`src/rtl/noc_params.sv`:
```
// Shared NoC types and constants for the virtual-channel input buffer.
// Flit layout, flit labels, per-VC FSM states and small label helpers.
package noc_params;

   localparam int unsigned VC_NUM      = 2;
   // Keep at least one bit so a single-VC build still has a legal vc field.
   localparam int unsigned VC_SIZE     = (VC_NUM > 1) ? $clog2(VC_NUM) : 1;
   localparam int unsigned FLIT_DATA_W = 16;

   typedef enum logic [1:0] {HEAD, BODY, TAIL, HEADTAIL} flit_label_t;

   typedef struct packed {
      flit_label_t            flit_label;
      logic [FLIT_DATA_W-1:0] payload;
   } flit_t;

   typedef enum logic [1:0] {IDLE, VA, ACTIVE} vc_state_t;

   function automatic logic is_head(flit_label_t label);
      return (label == HEAD) || (label == HEADTAIL);
   endfunction

   function automatic logic is_tail(flit_label_t label);
      return (label == TAIL) || (label == HEADTAIL);
   endfunction

endpackage

```
`src/rtl/vc_input_buffer_if.sv`:
```
// Link-side and allocator-side signals of the VC input buffer, seen from the buffer.
// Optional occupancy_o exists only when VC_INPUT_BUFFER_OCCUPANCY_EN is defined.
interface vc_input_buffer_if #(
   parameter int unsigned BUFFER_SIZE = 8
) ();
   import noc_params::*;

   localparam int unsigned OCC_W = $clog2(BUFFER_SIZE + 1);

   flit_t               data_i;
   logic                valid_i;
   logic [VC_SIZE-1:0]  vc_i;
   logic                read_i;
   logic [VC_SIZE-1:0]  read_vc_i;
   logic [VC_NUM-1:0]   va_grant_i;
   flit_t               data_o;
   logic [VC_NUM-1:0]   is_full_o;
   logic [VC_NUM-1:0]   is_empty_o;
   logic [VC_NUM-1:0]   va_req_o;
   logic [VC_NUM-1:0]   sa_req_o;
   logic                overflow_o;
`ifdef VC_INPUT_BUFFER_OCCUPANCY_EN
   logic [VC_NUM-1:0][OCC_W-1:0] occupancy_o;
`endif

   modport slave (
      input  data_i,
      input  valid_i,
      input  vc_i,
      input  read_i,
      input  read_vc_i,
      input  va_grant_i,
      output data_o,
      output is_full_o,
      output is_empty_o,
      output va_req_o,
      output sa_req_o,
      output overflow_o
`ifdef VC_INPUT_BUFFER_OCCUPANCY_EN
      ,
      output occupancy_o
`endif
   );

   modport master (
      output data_i,
      output valid_i,
      output vc_i,
      output read_i,
      output read_vc_i,
      output va_grant_i,
      input  data_o,
      input  is_full_o,
      input  is_empty_o,
      input  va_req_o,
      input  sa_req_o,
      input  overflow_o
`ifdef VC_INPUT_BUFFER_OCCUPANCY_EN
      ,
      input  occupancy_o
`endif
   );

endinterface

```
`src/rtl/circular_buffer.sv`:
```
// Single-VC flit FIFO with wrap-bit pointers; front flit reads as zero when empty.
// VC_INPUT_BUFFER_OCCUPANCY_EN adds a registered flit counter output.
module circular_buffer
   import noc_params::*;
#(
   parameter int unsigned BUFFER_SIZE = 8
) (
   input  logic  clk,
   input  logic  rst,
   input  flit_t data_i,
   input  logic  write_i,
   input  logic  read_i,
   output flit_t data_o,
   output logic  is_full_o,
   output logic  is_empty_o
`ifdef VC_INPUT_BUFFER_OCCUPANCY_EN
   ,
   output logic [$clog2(BUFFER_SIZE+1)-1:0] occupancy_o
`endif
);

   localparam int unsigned PTR_W = $clog2(BUFFER_SIZE);
   localparam logic [PTR_W:0] PtrOne = {{PTR_W{1'b0}}, 1'b1};

   logic [PTR_W:0] rd_ptr_q, rd_ptr_d;
   logic [PTR_W:0] wr_ptr_q, wr_ptr_d;
   flit_t          mem_q [BUFFER_SIZE];
   logic           do_read, do_write;

   assign is_empty_o = (rd_ptr_q == wr_ptr_q);
   assign is_full_o  = (rd_ptr_q[PTR_W] != wr_ptr_q[PTR_W]) &&
                       (rd_ptr_q[PTR_W-1:0] == wr_ptr_q[PTR_W-1:0]);

   // A full FIFO may still accept a write when the front slot is freed in the same cycle.
   assign do_read  = read_i && !is_empty_o;
   assign do_write = write_i && (!is_full_o || do_read);

   assign data_o = is_empty_o ? '0 : mem_q[rd_ptr_q[PTR_W-1:0]];

   always_comb begin
      rd_ptr_d = rd_ptr_q;
      wr_ptr_d = wr_ptr_q;
      if (do_read)  rd_ptr_d = rd_ptr_q + PtrOne;
      if (do_write) wr_ptr_d = wr_ptr_q + PtrOne;
   end

   always_ff @(posedge clk or posedge rst) begin
      if (rst) begin
         rd_ptr_q <= '0;
         wr_ptr_q <= '0;
      end else begin
         rd_ptr_q <= rd_ptr_d;
         wr_ptr_q <= wr_ptr_d;
      end
   end

   always_ff @(posedge clk) begin
      if (do_write) mem_q[wr_ptr_q[PTR_W-1:0]] <= data_i;
   end

`ifdef VC_INPUT_BUFFER_OCCUPANCY_EN
   localparam int unsigned OCC_W = $clog2(BUFFER_SIZE + 1);
   logic [OCC_W-1:0] occ_q, occ_d;

   always_comb begin
      occ_d = occ_q;
      if (do_write && !do_read)      occ_d = occ_q + OCC_W'(1);
      else if (do_read && !do_write) occ_d = occ_q - OCC_W'(1);
   end

   always_ff @(posedge clk or posedge rst) begin
      if (rst) occ_q <= '0;
      else     occ_q <= occ_d;
   end

   assign occupancy_o = occ_q;
`endif

endmodule

```
`src/rtl/vc_input_buffer.sv`:
```
// Router input port: per-VC flit FIFO plus IDLE/VA/ACTIVE control FSM, write demux and read mux.
// Define VC_INPUT_BUFFER_OCCUPANCY_EN to expose per-VC occupancy counters.
module vc_input_buffer
   import noc_params::*;
#(
   parameter int unsigned BUFFER_SIZE = 8
) (
   input logic               clk,
   input logic               rst,
   vc_input_buffer_if.slave  bus
);

   localparam int unsigned OCC_W = $clog2(BUFFER_SIZE + 1);

   flit_t             front [VC_NUM];
   logic [VC_NUM-1:0] full, empty, push, pop, drop, va_req, sa_req;
   logic              overflow_q, overflow_d;
   flit_t             data_mux;
`ifdef VC_INPUT_BUFFER_OCCUPANCY_EN
   logic [VC_NUM-1:0][OCC_W-1:0] occ;
`endif

   for (genvar v = 0; v < VC_NUM; v++) begin : g_vc
      vc_state_t state_q, state_d;
      logic      va_req_l, sa_req_l;
      logic      sel_wr;

      assign sel_wr  = bus.valid_i && (bus.vc_i == VC_SIZE'(v));
      assign pop[v]  = bus.read_i && (bus.read_vc_i == VC_SIZE'(v)) &&
                       (state_q == ACTIVE) && !empty[v];
      assign push[v] = sel_wr && (!full[v] || pop[v]);
      assign drop[v] = sel_wr && full[v] && !pop[v];

      circular_buffer #(
         .BUFFER_SIZE (BUFFER_SIZE)
      ) u_buf (
         .clk         (clk),
         .rst         (rst),
         .data_i      (bus.data_i),
         .write_i     (push[v]),
         .read_i      (pop[v]),
         .data_o      (front[v]),
         .is_full_o   (full[v]),
         .is_empty_o  (empty[v])
`ifdef VC_INPUT_BUFFER_OCCUPANCY_EN
         ,
         .occupancy_o (occ[v])
`endif
      );

      always_ff @(posedge clk or posedge rst) begin
         if (rst) state_q <= IDLE;
         else     state_q <= state_d;
      end

      // A body/tail flit at the front of an idle VC is a protocol error: it stays put.
      always_comb begin
         state_d = state_q;
         unique case (state_q)
            IDLE:    if (!empty[v] && is_head(front[v].flit_label)) state_d = VA;
            VA:      if (bus.va_grant_i[v]) state_d = ACTIVE;
            ACTIVE:  if (pop[v] && is_tail(front[v].flit_label)) state_d = IDLE;
            default: state_d = IDLE;
         endcase
      end

      always_comb begin
         va_req_l = 1'b0;
         sa_req_l = 1'b0;
         unique case (state_q)
            VA:      va_req_l = 1'b1;
            ACTIVE:  sa_req_l = !empty[v];
            default: ;
         endcase
      end

      assign va_req[v] = va_req_l;
      assign sa_req[v] = sa_req_l;
   end

   always_comb begin
      data_mux = '0;
      for (int unsigned v = 0; v < VC_NUM; v++) begin
         if (bus.read_vc_i == VC_SIZE'(v)) data_mux = front[v];
      end
   end

   assign overflow_d = overflow_q | (|drop);

   always_ff @(posedge clk or posedge rst) begin
      if (rst) overflow_q <= 1'b0;
      else     overflow_q <= overflow_d;
   end

   assign bus.data_o     = data_mux;
   assign bus.is_full_o  = full;
   assign bus.is_empty_o = empty;
   assign bus.va_req_o   = va_req;
   assign bus.sa_req_o   = sa_req;
   assign bus.overflow_o = overflow_q;
`ifdef VC_INPUT_BUFFER_OCCUPANCY_EN
   assign bus.occupancy_o = occ;
`endif

endmodule
```
`src/flat_wrapper.sv`:
```
// flat-port wrapper written by rule: the top's interface ports become plain ports
module vc_input_buffer_flat import noc_params::*;
#(
   parameter int unsigned BUFFER_SIZE = 8
)
  (clk, rst, bus_data_i, bus_valid_i, bus_vc_i, bus_read_i, bus_read_vc_i, bus_va_grant_i, bus_data_o, bus_is_full_o, bus_is_empty_o, bus_va_req_o, bus_sa_req_o, bus_overflow_o);
  vc_input_buffer_if #(.BUFFER_SIZE(BUFFER_SIZE)) bus_i ();
  input logic clk;
  input logic rst;
  input wire logic [$bits(bus_i.data_i)-1:0] bus_data_i;
  input wire logic [$bits(bus_i.valid_i)-1:0] bus_valid_i;
  input wire logic [$bits(bus_i.vc_i)-1:0] bus_vc_i;
  input wire logic [$bits(bus_i.read_i)-1:0] bus_read_i;
  input wire logic [$bits(bus_i.read_vc_i)-1:0] bus_read_vc_i;
  input wire logic [$bits(bus_i.va_grant_i)-1:0] bus_va_grant_i;
  output wire logic [$bits(bus_i.data_o)-1:0] bus_data_o;
  output wire logic [$bits(bus_i.is_full_o)-1:0] bus_is_full_o;
  output wire logic [$bits(bus_i.is_empty_o)-1:0] bus_is_empty_o;
  output wire logic [$bits(bus_i.va_req_o)-1:0] bus_va_req_o;
  output wire logic [$bits(bus_i.sa_req_o)-1:0] bus_sa_req_o;
  output wire logic [$bits(bus_i.overflow_o)-1:0] bus_overflow_o;
  assign bus_i.data_i = bus_data_i;
  assign bus_i.valid_i = bus_valid_i;
  assign bus_i.vc_i = bus_vc_i;
  assign bus_i.read_i = bus_read_i;
  assign bus_i.read_vc_i = bus_read_vc_i;
  assign bus_i.va_grant_i = bus_va_grant_i;
  assign bus_data_o = bus_i.data_o;
  assign bus_is_full_o = bus_i.is_full_o;
  assign bus_is_empty_o = bus_i.is_empty_o;
  assign bus_va_req_o = bus_i.va_req_o;
  assign bus_sa_req_o = bus_i.sa_req_o;
  assign bus_overflow_o = bus_i.overflow_o;
  vc_input_buffer #(.BUFFER_SIZE(BUFFER_SIZE)) u_core (.clk(clk), .rst(rst), .bus(bus_i));
endmodule
```
`config.mk`:
```
export PLATFORM = asap7
export DESIGN_NAME = vc_input_buffer_flat
export DESIGN_NICKNAME = d
export VERILOG_FILES = /design/src/rtl/noc_params.sv /design/src/rtl/vc_input_buffer_if.sv /design/src/rtl/circular_buffer.sv /design/src/rtl/vc_input_buffer.sv /design/src/flat_wrapper.sv
export SDC_FILE = /design/constraint.sdc
export NUM_CORES = 1
export LEC_CHECK = 0
export BUFFER_PORTS_ARGS = -buffer_cell BUFx4_ASAP7_75t_R
export CAP_MARGIN = 20
export CORE_MARGIN = 1.2
export CORE_UTILIZATION = 28
export CORNER = BC
export DETAILED_ROUTE_END_ITERATION = 8
export PLACE_DENSITY = 0.42
export SYNTH_ARGS = -nofsm -noshare
export SYNTH_HDL_FRONTEND = slang
export SYNTH_SLANG_ARGS = --single-unit
```
`constraint.sdc`:
```
# times in ps, capacitances in fF
create_clock -name clk -period 350 [get_ports clk]
set_input_delay 35 -clock clk [delete_from_list [all_inputs] [get_ports clk]]
set_output_delay 35 -clock clk [all_outputs]
set_load 5 [all_outputs]
```
# ---- Yosys cells after proc, flatten, opt, wreduce, memory -nomap -nowiden
# Memories as Yosys holds them, arrays and structs flattened.
# Index checks and enable logic that the tools add are counted.
dict set report totals {
  reg_bits 21
  ramBits 288
  inputBits 26
  output_inout_bits 27
  wordCells 100
  n_memories 2
}
dict set report op_classes {
  add_sub_neg 4
  eq_ne 20
  mux 19
  bitwise 3
  reduce_logical 45
}
# memory words width rd rd_ports_with_merged_regs wr line
set memory_table {}
lappend memory_table {{u_core.g_vc[0].u_buf.mem_q} 8 18 1 0 1 circular_buffer.sv:27} ;# flit_t mem_q [BUFFER_SIZE];
lappend memory_table {{u_core.g_vc[1].u_buf.mem_q} 8 18 1 0 1 circular_buffer.sv:27}
# operator count
set ops {}
lappend ops {{18-bit 2-to-1 mux} 3}
lappend ops {{1-bit logical AND} 24}
lappend ops {{4-bit by 1-bit adder with 4-bit output (second input constant)} 4}
lappend ops {{2-bit == test (second input constant)} 6}
lappend ops {{2-bit 2-to-1 mux} 6}
lappend ops {{2-bit one-hot mux with 3 select lines} 2}
lappend ops {{4-bit == test} 2}
lappend ops {{2-bit logical NOT} 4}
lappend ops {{1-bit logical OR} 8}
lappend ops {{1-bit 2-to-1 mux} 8}
lappend ops {{2-bit != test (second input constant)} 4}
lappend ops {{3-bit == test} 2}
lappend ops {{1-bit logical NOT} 6}
lappend ops {{3-bit AND reduction} 2}
lappend ops {{2-bit by 1-bit == test with 1-bit output (second input constant)} 2}
lappend ops {{2-bit by 1-bit != test with 1-bit output (second input constant)} 2}
lappend ops {{1-bit != test} 2}
lappend ops {{1-bit NOT} 2}
lappend ops {{2-bit OR reduction} 1}
lappend ops {{1-bit bitwise OR} 1}

# ---- Logic depth before layout (Yosys ltp)
# Gate-level depths: netlist of the first run.
dict set report depth {
  depth_word 9
  ltp_mapped 10
  mapped_depth_nobuf 7
}

# ---- Cells and area by module
# From an unflattened synthesis of the first run, not the netlist that was laid out.
dict set report unflattened {
  cells_unflattened 1871
  area_unflattened_um2 228.075
}
# mod n_inst cells_per_inst area_each_um2
set by_module_without_submodules {}
lappend by_module_without_submodules {{circular_buffer at u_core.g_vc[0].u_buf} 1 890 110.006}
lappend by_module_without_submodules {{circular_buffer at u_core.g_vc[1].u_buf} 1 892 109.044}
lappend by_module_without_submodules {vc_input_buffer 1 89 9.025}

# ---- Least setup slack after synthesis of the first run
# OpenSTA, ideal clock, no wires.
dict set report synth_path {
  path_kind {reg-to-reg}
  startpoint {reg u_core.g_vc[1].state_q[0]}
  endpoint {mem u_core.g_vc[1].u_buf.mem_q[7][7] (netlist name)}
  setup_ps 15.1
  t_arrival_ps 221.8
  required_ps 334.9
  setup_slack_ps 113.2
  path_stages_with_launch 10
  path_buffers 3
  synth_period_minus_slack_ps 236.8
  cell_sequence {DFFASRHQNx1 > INVx1 > OR4x1 > AO21x1 > BUFx6f > OR4x1 > BUFx6f > BUFx6f > NAND2x1 > OA21x2}
}
dict set report synth_via {
  elab_chain_len 8
}
# element line
set synth_rtl {}
lappend synth_rtl {{from (decl)} vc_input_buffer.sv:24} ;# vc_state_t state_q, state_d;
lappend synth_rtl {{from (signal assigned)} vc_input_buffer.sv:53} ;# else state_q <= state_d;
lappend synth_rtl {{2-bit == test *} vc_input_buffer.sv:30} ;# (state_q == ACTIVE) && !empty[v];
lappend synth_rtl {{1-bit logical AND *} vc_input_buffer.sv:29} ;# assign pop[v] = bus.read_i && (bus.read_vc_i == VC_SIZE'(v)) &&
lappend synth_rtl {{1-bit logical AND *} vc_input_buffer.sv:30}
lappend synth_rtl {{1-bit logical OR or 1-bit logical AND (tied branches)} {vc_input_buffer.sv:31, circular_buffer.sv:35}}
lappend synth_rtl {{1-bit logical AND or 1-bit logical OR (tied branches)} {vc_input_buffer.sv:31, circular_buffer.sv:36}}
lappend synth_rtl {{1-bit logical AND *} circular_buffer.sv:36} ;# assign do_write = write_i && (!is_full_o || do_read);
lappend synth_rtl {{1-bit 2-to-1 mux *} circular_buffer.sv:58} ;# if (do_write) mem_q[wr_ptr_q[PTR_W-1:0]] <= data_i;
lappend synth_rtl {{1-bit 2-to-1 mux (implied by the code) *} circular_buffer.sv:58}
lappend synth_rtl {{to (decl)} circular_buffer.sv:27}
# Every way passes the cells marked *; elsewhere a longest branch is shown, timed or not.

# ---- Worst setup path after layout of the first run
dict set report layout_path {
  startpoint {reg u_core.g_vc[0].u_buf.rd_ptr_q[0]}
  endpoint {out bus_data_o[12]}
}
dict set report layout_via {
  elab_chain_len 3
}
# element line
set layout_rtl {}
lappend layout_rtl {{from (decl)} circular_buffer.sv:25} ;# logic [PTR_W:0] rd_ptr_q, rd_ptr_d;
lappend layout_rtl {{from (signal assigned)} circular_buffer.sv:52} ;# rd_ptr_q <= rd_ptr_d;
lappend layout_rtl {{memory 8 x 18 bit or 4-bit == test (tied branches)} n/a}
lappend layout_rtl {{18-bit 2-to-1 mux *} circular_buffer.sv:38} ;# assign data_o = is_empty_o ? '0 : mem_q[rd_ptr_q[PTR_W-1:0]];
lappend layout_rtl {{18-bit 2-to-1 mux *} vc_input_buffer.sv:84} ;# if (bus.read_vc_i == VC_SIZE'(v)) data_mux = front[v];
lappend layout_rtl {{to (decl)} flat_wrapper.sv:16} ;# output wire logic [$bits(bus_i.data_o)-1:0] bus_data_o;
# Marks and branches as above.

==> metrics.txt, run 1 <==
power share of the clock group=13.0%; Simple-Gate Fraction of Synth Area=23.32%; syn_area_per_cell=0.1278 um^2; Layout area overhead=8.570%; P per Cell Area=35230 nW/um^2; Residual DRC=0; worst-margin pin slew=148.3 ps; CTS tree=built; M3 routed wirelength=2652 um; sequential element share of the synthesized area=42.89%; Root Buffer Master=BUFx8; Non-Filler Instances=1985; row cnt=101; post-DP HPWL=3426 um; outcome=finished clean; most used cell, CP=BUFx6f; register-to-register setup slack=between 60 and 70 ps; post-synth cell types=34; Leakage=roughly 0.14 uW; largest net degree at the start of global routing=68; Crit. End Element=primary output; adder-cell share of the synthesized area=0%; Max stage delay on crit path=53 ps; Starting Density=28.49%; Sink Count=309; Yosys warning total=1; CTS buffer count=19; first-pass GRT wire length=7834 um; Die Width=30.07 um; Vias/cell=7.280; Die ar.=904.1 um^2; drt initial violations=about 270; ANT cells=0; type of the worst setup path=reg2out; final period utilization=99.96%; worst skew pair latency=74 ps; VDD IR max=6156 uV; M4 WL=around 260 um; Synth Cell Area=214.4 um^2; max-cap violations=0; XOR/XNOR share of the synthesized area=1.755%; H-tree depth=1; min Tclk post-route=349.8 ps; total number of vias=14450; Die Span Y=30.07 um; Tightest Hold Check Type=in2reg; crit path buf inv count=3; largest family of logic cells by synthesized area=simple AND/OR/NAND/NOR gates; Compound-Gate Fraction of Synth Area=between 20% and 30%; Worst Path Arrival=315 ps; startpoint types=flip-flop; Fillers=3471; Clock Path Buffers=3; multi-input combinational cell area=102.9 um^2; total track usage=7.091%; nets@finish=1747; post-route ant nets=0; routability cong.=0.5335; Routed wire per std cell=~2.8 um; Clock Skews=10.72 ps; most frequent cells in the layout=289 x NAND2x1, 288 x DFFHQNx1, 159 x AO21x1; RSZ-0062 raised after global routing=false; Max Fclk=roughly 2900 MHz; Slew HR=53.66%; Fin Hold WS=roughly 3.0 ps; CP max FO=40; Core Area=752.5 um^2; Post-Synthesis Cells=approximately 1700; DP Cell Count=about 1900; Seq pwr share=around two fifths; FF+latch count, synth=309; setup tns final=0 ps; Crit path max-delay family=compound AO/OA/AOI/OAI gates; Storage cell area=91.94 um^2; crit-path cells=BUFx6f -> BUFx6f -> OA211x2 -> OR3x1 -> AO33x2 -> BUFx4; final setup fails=0; clock slew at reported path FFs=16 ps; combinational fraction of design power=48.5%; most common cell after layout, fill and taps aside=NAND2x1; M2 wire length=2511 um; Critical Path RT=315 ps; drt total wl=about 5500 um; Worst path slowest cell=DFFASRHQNx1; Final Hold Fails=0; GR Overflow Total=0; Int Power=5330 uW; fraction of layout instances using a drive strength above 1=30.83%; Psw=2870 uW; vias in the first global route=12510; IO Count=53; sw frac=35.00%; Final Max Slew Viols=0; Port Buffer Count=52; DRT Pass-1 Iters=4
==> power groups by stage <==
stage               Clock, uW  Combinational, uW  Sequential (uW)
floorplan                   0               3360             3150
global placement            0               3830             3240
detailed placement          0               3840             3240
CTS                      1090               3940             3170
global route             1120               4170             3200
finish                   1070               3970             3160
==> worst reg2reg max path: stages (launching register included) <==
cell and delay [ps]:
DFFASRHQNx1 49, BUFx3 20, XNOR2x1 16, AND4x2 17, AO21x1 24, BUFx3 26
OR4x1 47, BUFx3 36, NAND2x1 17, OA21x2 17
==> routing by layer <==
metal / part of all wire [%] / vias to the layer above / global-route usage [%]
M4: 4.8 / 70 / 1.201
M6: 0 / 0 / 0
M7: 0 / - / 0
M2: 46 / 8306 / 17.67
M3: 48 / 501 / 14.56
M1: - / 5573 / -
M5: 1.6 / 0 / 0.9776
==> Yosys cell counts <==
cell,instances,share of area (%)
AND2x2,18,0.73
AND3x1,6,0.24
AND4x1,8,0.38
AND4x2,1,0.054
AO21x1,159,6.5
AO221x1,2,0.14
AO22x1,2,0.12
AO32x1,1,0.054
AO33x2,16,1.1
AOI21x1,5,0.27
BUFx2,95,3.2
BUFx3,34,1.4
BUFx4f,7,0.38
BUFx6f,13,0.88
DFFASRHQNx1,21,3.7
DFFHQNx1,288,39
INVx1,158,3.2
INVx2,1,0.027
NAND2x1,289,12
NOR2x1,148,6.0
NOR2x2,2,0.14
NOR3x1,2,0.15
NOR3x2,1,0.14
OA211x2,134,7.3
OA21x2,148,7.0
OAI21x1,2,0.11
OAI22x1,4,0.27
OR2x2,6,0.24
OR3x1,73,3.0
OR4x1,9,0.43
TIEHIx1,1,0.020
XNOR2x1,5,0.41
XNOR2x2,13,0.97
XOR2x2,5,0.37
==> state kept, by name, indices dropped and copies added, names as in the netlist <==
register,cells
u_core.g_vc.state_q,4
u_core.g_vc.u_buf.rd_ptr_q,8
u_core.g_vc.u_buf.mem_q,288
u_core.bus.overflow_o,1
u_core.g_vc.u_buf.wr_ptr_q,8
==> through the flow <==
step                      util [%]  total power (uW)  area [um^2]  worst slack, ps
after floorplan                  -              6510        215.2            113.2
after global placement       29.33              7073        220.7            56.31
after detailed placement     29.33              7072        220.7            53.10
after CTS                    30.78              8199        231.6            1.593
after global routing         30.93              8490        232.7          0.04446
final                        30.93              8200        232.7           0.1560
==> final timing paths <==
path                            cells after the start                               from                                 to
worst min-delay path                                3                      bus_data_i[8]   u_core.g_vc[0].u_buf.mem_q[6][8]
worst min register to register                      2  u_core.g_vc[1].u_buf.mem_q[0][17]  u_core.g_vc[1].u_buf.mem_q[0][17]
min in group asynchronous                           2                                rst          u_core.g_vc[0].state_q[0]
max in group asynchronous                           2                                rst   u_core.g_vc[0].u_buf.wr_ptr_q[2]
worst max register to register                      9   u_core.g_vc[1].u_buf.rd_ptr_q[1]   u_core.g_vc[1].u_buf.mem_q[6][6]
worst max-delay path                                6   u_core.g_vc[0].u_buf.rd_ptr_q[0]                     bus_data_o[12]
==> cells by family after synthesis <==
| group | count (synthesis) |
|---|---|
| compound gates | 473 |
| xor+xnor | 23 |
| buf+inv | 308 |
| flops | 309 |
| other cells | 1 |
| simple gates | 563 |
==> layout make-up <==
| type | instances | area share [%] |
|---|---|---|
| clock buffer | 28 | 2.976 |
| clock inverter | 4 | 0.2756 |
| inverter | 159 | 3.019 |
| multi-input combinational | 1059 | 44.22 |
| sequential | 309 | 39.50 |
| tap | 253 | 3.170 |
| tie | 21 | 0.3947 |
| timing repair buffer | 152 | 6.440 |
==> timing repair <==
item                                    CTS  global route
endpoints found under the setup margin   18            15
hold buffers                             27             0
hold endpoints to repair                277             0
pin swaps                                 6            16
setup buffers                             9             6
gates resized for setup                  13            15
cloned                                    2             2
(Power assumes the default switching activity.)
==> run 2: changes to the inputs <==
- CTS_BUF_LIST: not set -> BUFx8_ASAP7_75t_R
==> run 2 against run 1 <==
  * Design area increased by 0.66%
  * Clock power increased by 7%
  * Combinational power about the same
  * Sequential power about the same
  * Core utilization increased by 0.20 points
  * Non-clock buffer count decreased by 1
  * Clock skew decreased by 6.8 ps
==> metrics.txt, run 2 (synthesized netlist as in run 1, its figures left out) <==
outcome=finished clean; drt total wl=5522 um; H-tree depth=2; startpoint types=flip-flop; final period utilization=98.38%; Routed wire per std cell=2.736 um; DRT Pass-1 Iters=4; Die ar.=between 900 and 1000 um^2; worst-margin pin slew=147.3 ps; fraction of layout instances using a drive strength above 1=31.50%; Storage cell area=roughly 90 um^2; first-pass GRT wire length=between 7000 and 8000 um; Tightest Hold Check Type=in2reg; Die Span Y=30.07 um; FF-to-FF path depth=9; Crit. End Element=primary output; Critical Path RT=315 ps; type of the worst setup path=reg2out; Starting Density=28.49%; min Tclk post-route=between 300 and 400 ps; max FFs per register=288; max-cap violations=0; design area=around 230 um^2; IO Count=53; Core Area=about 750 um^2; CTS buffer count=41; pre-CTS setup slack=about 53 ps; Sink Count=roughly 310; Root Buffer Master=BUFx8; Leakage=0.1418 uW; drt initial violations=246; worst skew pair latency=between 60 and 70 ps; Max Fclk=roughly 2900 MHz; vias in the first global route=12690; Clock Skews=3.889 ps; CTS tree=built; clock slew at reported path FFs=12 ps; Worst Path Arrival=309 ps; Final Hold Fails=0; most frequent cells in the layout=289 x NAND2x1, 288 x DFFHQNx1, 165 x INVx1; ANT cells=0; total track usage=around 7%; Final Max Slew Viols=0; row cnt=101; Residual DRC=0; post-route ant nets=0; multi-input combinational cell area=102.9 um^2; setup tns final=0 ps; Layout area overhead=9.283%; Die Width=30.07 um; Clock Path Buffers=3; largest net degree at the start of global routing=68; Port Buffer Count=52; Fillers=3483; GR Overflow Total=0; Non-Filler Instances=2018; placed cell area=220.7 um^2; nets@finish=1768; most common cell after layout, fill and taps aside=NAND2x1; Vias/cell=7.188; P per Cell Area=35310 nW/um^2; post-DP HPWL=3426 um; setup ws final=5.683 ps; VDD IR max=6019 uV; total number of vias=approximately 15000; Fin Hold WS=8.016 ps; hold path depth=4; DP Cell Count=1907; final setup fails=0; Slew HR=53.96%; routability cong.=0.5335; CP max FO=40
run 2: changes by cell type in the layout (fill, tap and decap cells not counted), sizes merged:
cell     change
BUF         +19
INV         +15
CKINVDC      -1
run 2: what timing repair did:
item                                   in CTS  in global routing
setup endpoints to repair                  18                 18
setup buffers                               5                 13
gates cloned                                1                  2
endpoints found under the hold margin     226                  0
hold buffers                               24                  0
pin swaps                                   3                 15
gates resized for setup                    10                 10
run 2: path summary, 6_finish.rpt:
| check | startpoint | end | slack, ps |
|---|---|---|---|
| hold / removal | bus_va_grant_i[1] | u_core.g_vc[1].state_q[0] | 8 |
| setup reg to reg | u_core.g_vc[1].u_buf.rd_ptr_q[0] | u_core.g_vc[1].u_buf.mem_q[6][6] | 72 |
| setup / recovery | u_core.g_vc[0].u_buf.rd_ptr_q[0] | bus_data_o[12] | 6 |
| min in group asynchronous | rst | u_core.g_vc[0].state_q[0] | 11 |
| max in group asynchronous | rst | u_core.g_vc[0].u_buf.wr_ptr_q[1] | 314 |
| hold reg to reg | u_core.g_vc[1].u_buf.mem_q[0][17] | u_core.g_vc[1].u_buf.mem_q[0][17] | 45 |
run 2: where the power goes:
group	internal, uW	switching (uW)
combinational	2160	1800
sequential	2610	552
clock	633	516
run 2: through the flow:
step	util, %	power (uW)
global placement	29.33	7073
finish	31.13	8272
floorplan	-	6510
CTS	30.91	8254
detailed placement	29.33	7072
global route	31.13	8573
run 2: layer usage:
layer  GRT usage (%)  wire length [um]  vias to the layer above
M1                 -                 -                     5628
M4             1.367               268                      109
M7                 0                 0                        -
M6                 0                 0                        0
M2             17.46              2480                     8304
M3             14.56              2639                      465
M5             1.604               133                        0
run 2: critical path: stages, from the launching register on:
cell and delay, ps:
DFFASRHQNx1 52, BUFx6f 21, BUFx6f 17, OA211x2 41
OR3x1 26, AO33x2 31, BUFx4 22
run 2: cell type report:
| class | count | share of cell area, % |
|---|---|---|
| clock buffers | 48 | 3.585 |
| clock inverters | 18 | 0.4356 |
| inverters | 159 | 2.987 |
| multi-input cells | 1059 | 43.93 |
| flip-flops and latches | 309 | 39.25 |
| well taps | 253 | 3.149 |
| tie cells | 21 | 0.3921 |
| repair buffers | 151 | 6.273 |
==> run 3: changes to the inputs <==
- CORE_UTILIZATION: 28 -> 36
- PLACE_DENSITY: 0.42 -> 0.5
- SYNTH_HIERARCHICAL: not set -> 1
- SYNTH_MINIMUM_KEEP_SIZE: not set -> 0
==> run 3 against run 2 <==
  * Sequential share of layout area decreased by 2.1 points
  * Critical endpoint is now bus_data_o[0]
  * Clock skew increased by 0.47 ps
  * Flip-flop and latch count unchanged
  * Synthesized area increased by 6.4%
  * Via count increased by 15%
  * Core utilization increased by 8.6 points
  * Largest cell class unchanged
  * First-iteration DRC count increased by 59%
  * Highest routed layer unchanged
  * Non-clock buffer count unchanged
  * Hold slack got worse by 3.5 ps
  * Clock power decreased by 4%
==> metrics.txt, run 3 <==
final period utilization=between 90% and 100%; Core Area=623.7 um^2; most common cell after layout, fill and taps aside=INVx1; sequential element share of the synthesized area=between 40 and 50%; vias in the first global route=roughly 15000; max FFs per register=approximately 290; IO Count=53; row cnt=92; H-tree depth=2; Clock Skews=4.360 ps; synth top area cells=DFFHQNx1 37%, AND3x1 8.7%, OA211x2 7.5%, OR3x1 5.6%, NAND2x1 5.5%; startpoint types=flip-flop; CP max FO=42; crit path buf inv count=3; P per Cell Area=34290 nW/um^2; total track usage=under 10%; cell with the most instances after synthesis=DFFHQNx1; Yosys warning total=35; post-synth cell types=31; first-pass GRT wire length=8688 um; Root Buffer Master=BUFx8; ys async rst share=under 10%; Vias/cell=7.635; Post-Synthesis Cells=1871; Final Max Slew Viols=0; clock slew at reported path FFs=11 ps; PnR Total Power=8492 uW; Port Buffer Count=52; fraction of layout instances using a drive strength above 1=30.53%; Max Fclk=2892 MHz; CTS tree=built; type of the worst setup path=reg2out; worst skew pair latency=64 ps; area leader, netlist=DFFHQNx1; routability cong.=between 0.5 and 0.6; Final Hold Fails=0; highest metal layer with signal wires=M5; Routed wire per std cell=2.785 um; max-cap violations=0; Synth Cell Area=228.1 um^2; Critical Path RT=315 ps; DRT Pass-1 Iters=4; Max stage delay on crit path=46 ps; Worst Path Arrival=311 ps; Clock Path Buffers=3; Commonest cells post-synth=288 x DFFHQNx1, 286 x INVx1, 227 x AND3x1, 147 x OA211x2, 145 x OR3x1; post-route ant nets=0; drt initial violations=about 390; Fillers=3154; RSZ-0062 raised after global routing=true; Sink Count=309; Crit path max-delay family=buffers and inverters; Most used DFF post-synth=DFFHQNx1; Fin Hold WS=roughly 4.5 ps; syn_area_per_cell=0.1219 um^2; M2 wire length=2483 um; VDD IR max=6492 uV; M4 WL=373 um; Tightest Hold Check Type=in2reg; setup tns final=0 ps; Die Span Y=between 20 and 30 um; post-DP HPWL=3642 um; nets@finish=1954; most frequent cells in the layout=298 x INVx1, 288 x DFFHQNx1, 226 x AND3x1; M3 routed wirelength=3079 um; GR Overflow Total=0; Synth top area share=a little under two fifths; Leakage=approximately 0.15 uW; drt total wl=roughly 6100 um; Die ar.=760.1 um^2; outcome=finished clean; Die Width=27.57 um; largest net degree at the start of global routing=60; Residual DRC=0; Crit. End Element=primary output; min Tclk post-route=345.8 ps; Slew HR=66.22%; FF+latch count, synth=around 310; worst-margin pin slew=between 100 and 150 ps; total number of vias=16670; final setup fails=0; crit-path cells=BUFx10 -> BUFx8 -> NAND2x1 -> OA211x2 -> OR3x1 -> AND3x1 -> AO21x1 -> BUFx4; ANT cells=0; Worst path slowest cell=DFFASRHQNx1; CTS buffer count=39; Starting Density=36.57%; Layout area overhead=8.566%
[run 3: changes by cell type in the layout (fill, tap and decap cells not counted), sizes merged, moves of 73 or more]
cell   change
INV      +128
NOR2     -137
AO21      +73
NAND2    -135
AND3     +221
[run 3: timing repair]
action                                  in CTS  in global routing
pin swaps                                    0                  5
gates cloned                                 2                  6
setup buffers                                2                 15
hold buffers                                11                  0
resized for setup                           29                 23
hold endpoints to repair                    31                  0
endpoints found under the setup margin      18                 16
[run 3: cell families (layout without fill, tap and decap cells)]
logic type / after synthesis / in the layout / share of synthesized area, %
flops: 309 / 309 / 40.31
buf+inv: 439 / 502 / 11.53
xor+xnor: 30 / 30 / 2.116
other cells: 3 / 21 / 0.05753
compound gates: 498 / 498 / 22.66
simple gates: 592 / 592 / 23.33
[run 3: per-layer routing]
metal	track usage, %	vias up
M7	0	-
M6	0	0
M5	1.911	0
M4	1.704	123
M3	19.54	778
M2	21.07	9396
M1	-	6371
[run 3: final timing paths]
path | start | end | slack, ps | depth (start not counted)
max in group asynchronous | rst | u_core/g_vc[0].u_buf/rd_ptr_q[0] | 321 | 4
max | u_core/g_vc[0].u_buf/rd_ptr_q[0] | bus_data_o[0] | 4 | 8
min in group asynchronous | rst | u_core/g_vc[0].state_q[0] | 8 | 4
max reg2reg | u_core/g_vc[1].u_buf/rd_ptr_q[0] | u_core/g_vc[1].u_buf/wr_ptr_q[3] | 15 | 11
min reg2reg | u_core/g_vc[0].u_buf/mem_q[4][14] | u_core/g_vc[0].u_buf/mem_q[4][14] | 37 | 1
min | bus_data_i[4] | u_core/g_vc[0].u_buf/mem_q[0][4] | 5 | 2
[run 3: per-stage QoR]
stage               utilization, %  setup slack (ps)  cell area, um^2  instances
finish                       39.70             4.160            247.6       2183
global route                 39.70            -6.376            247.6       2183
CTS                          39.21             2.023            244.6       2162
detailed placement           37.45             25.56            233.6       2082
global placement             37.45             29.39            233.6       2082
floorplan                        -            0.1252            229.6       1889
[run 3: power by group]
group / leakage, uW / total, uW / internal [uW] / switching (uW)
logic: 0.100 / 4460 / 2310 / 2160
clock network: 0.00734 / 1100 / 604 / 499
registers: 0.0471 / 2930 / 2570 / 359
total: 0.154 / 8490 / 5480 / 3010
[run 3: final cells by class]
type / count / area [um^2] / area share, %
Clock buffer: 46 / 8.048 / 3.250
Clock inverter: 19 / 0.8602 / 0.3474
Inverter: 286 / 12.60 / 5.087
Multi-Input combinational cell: 1120 / 110.0 / 44.42
Sequential cell: 309 / 91.94 / 37.13
Tap cell: 231 / 6.736 / 2.720
Tie cell: 21 / 0.9185 / 0.3710
Timing Repair Buffer: 151 / 16.52 / 6.671
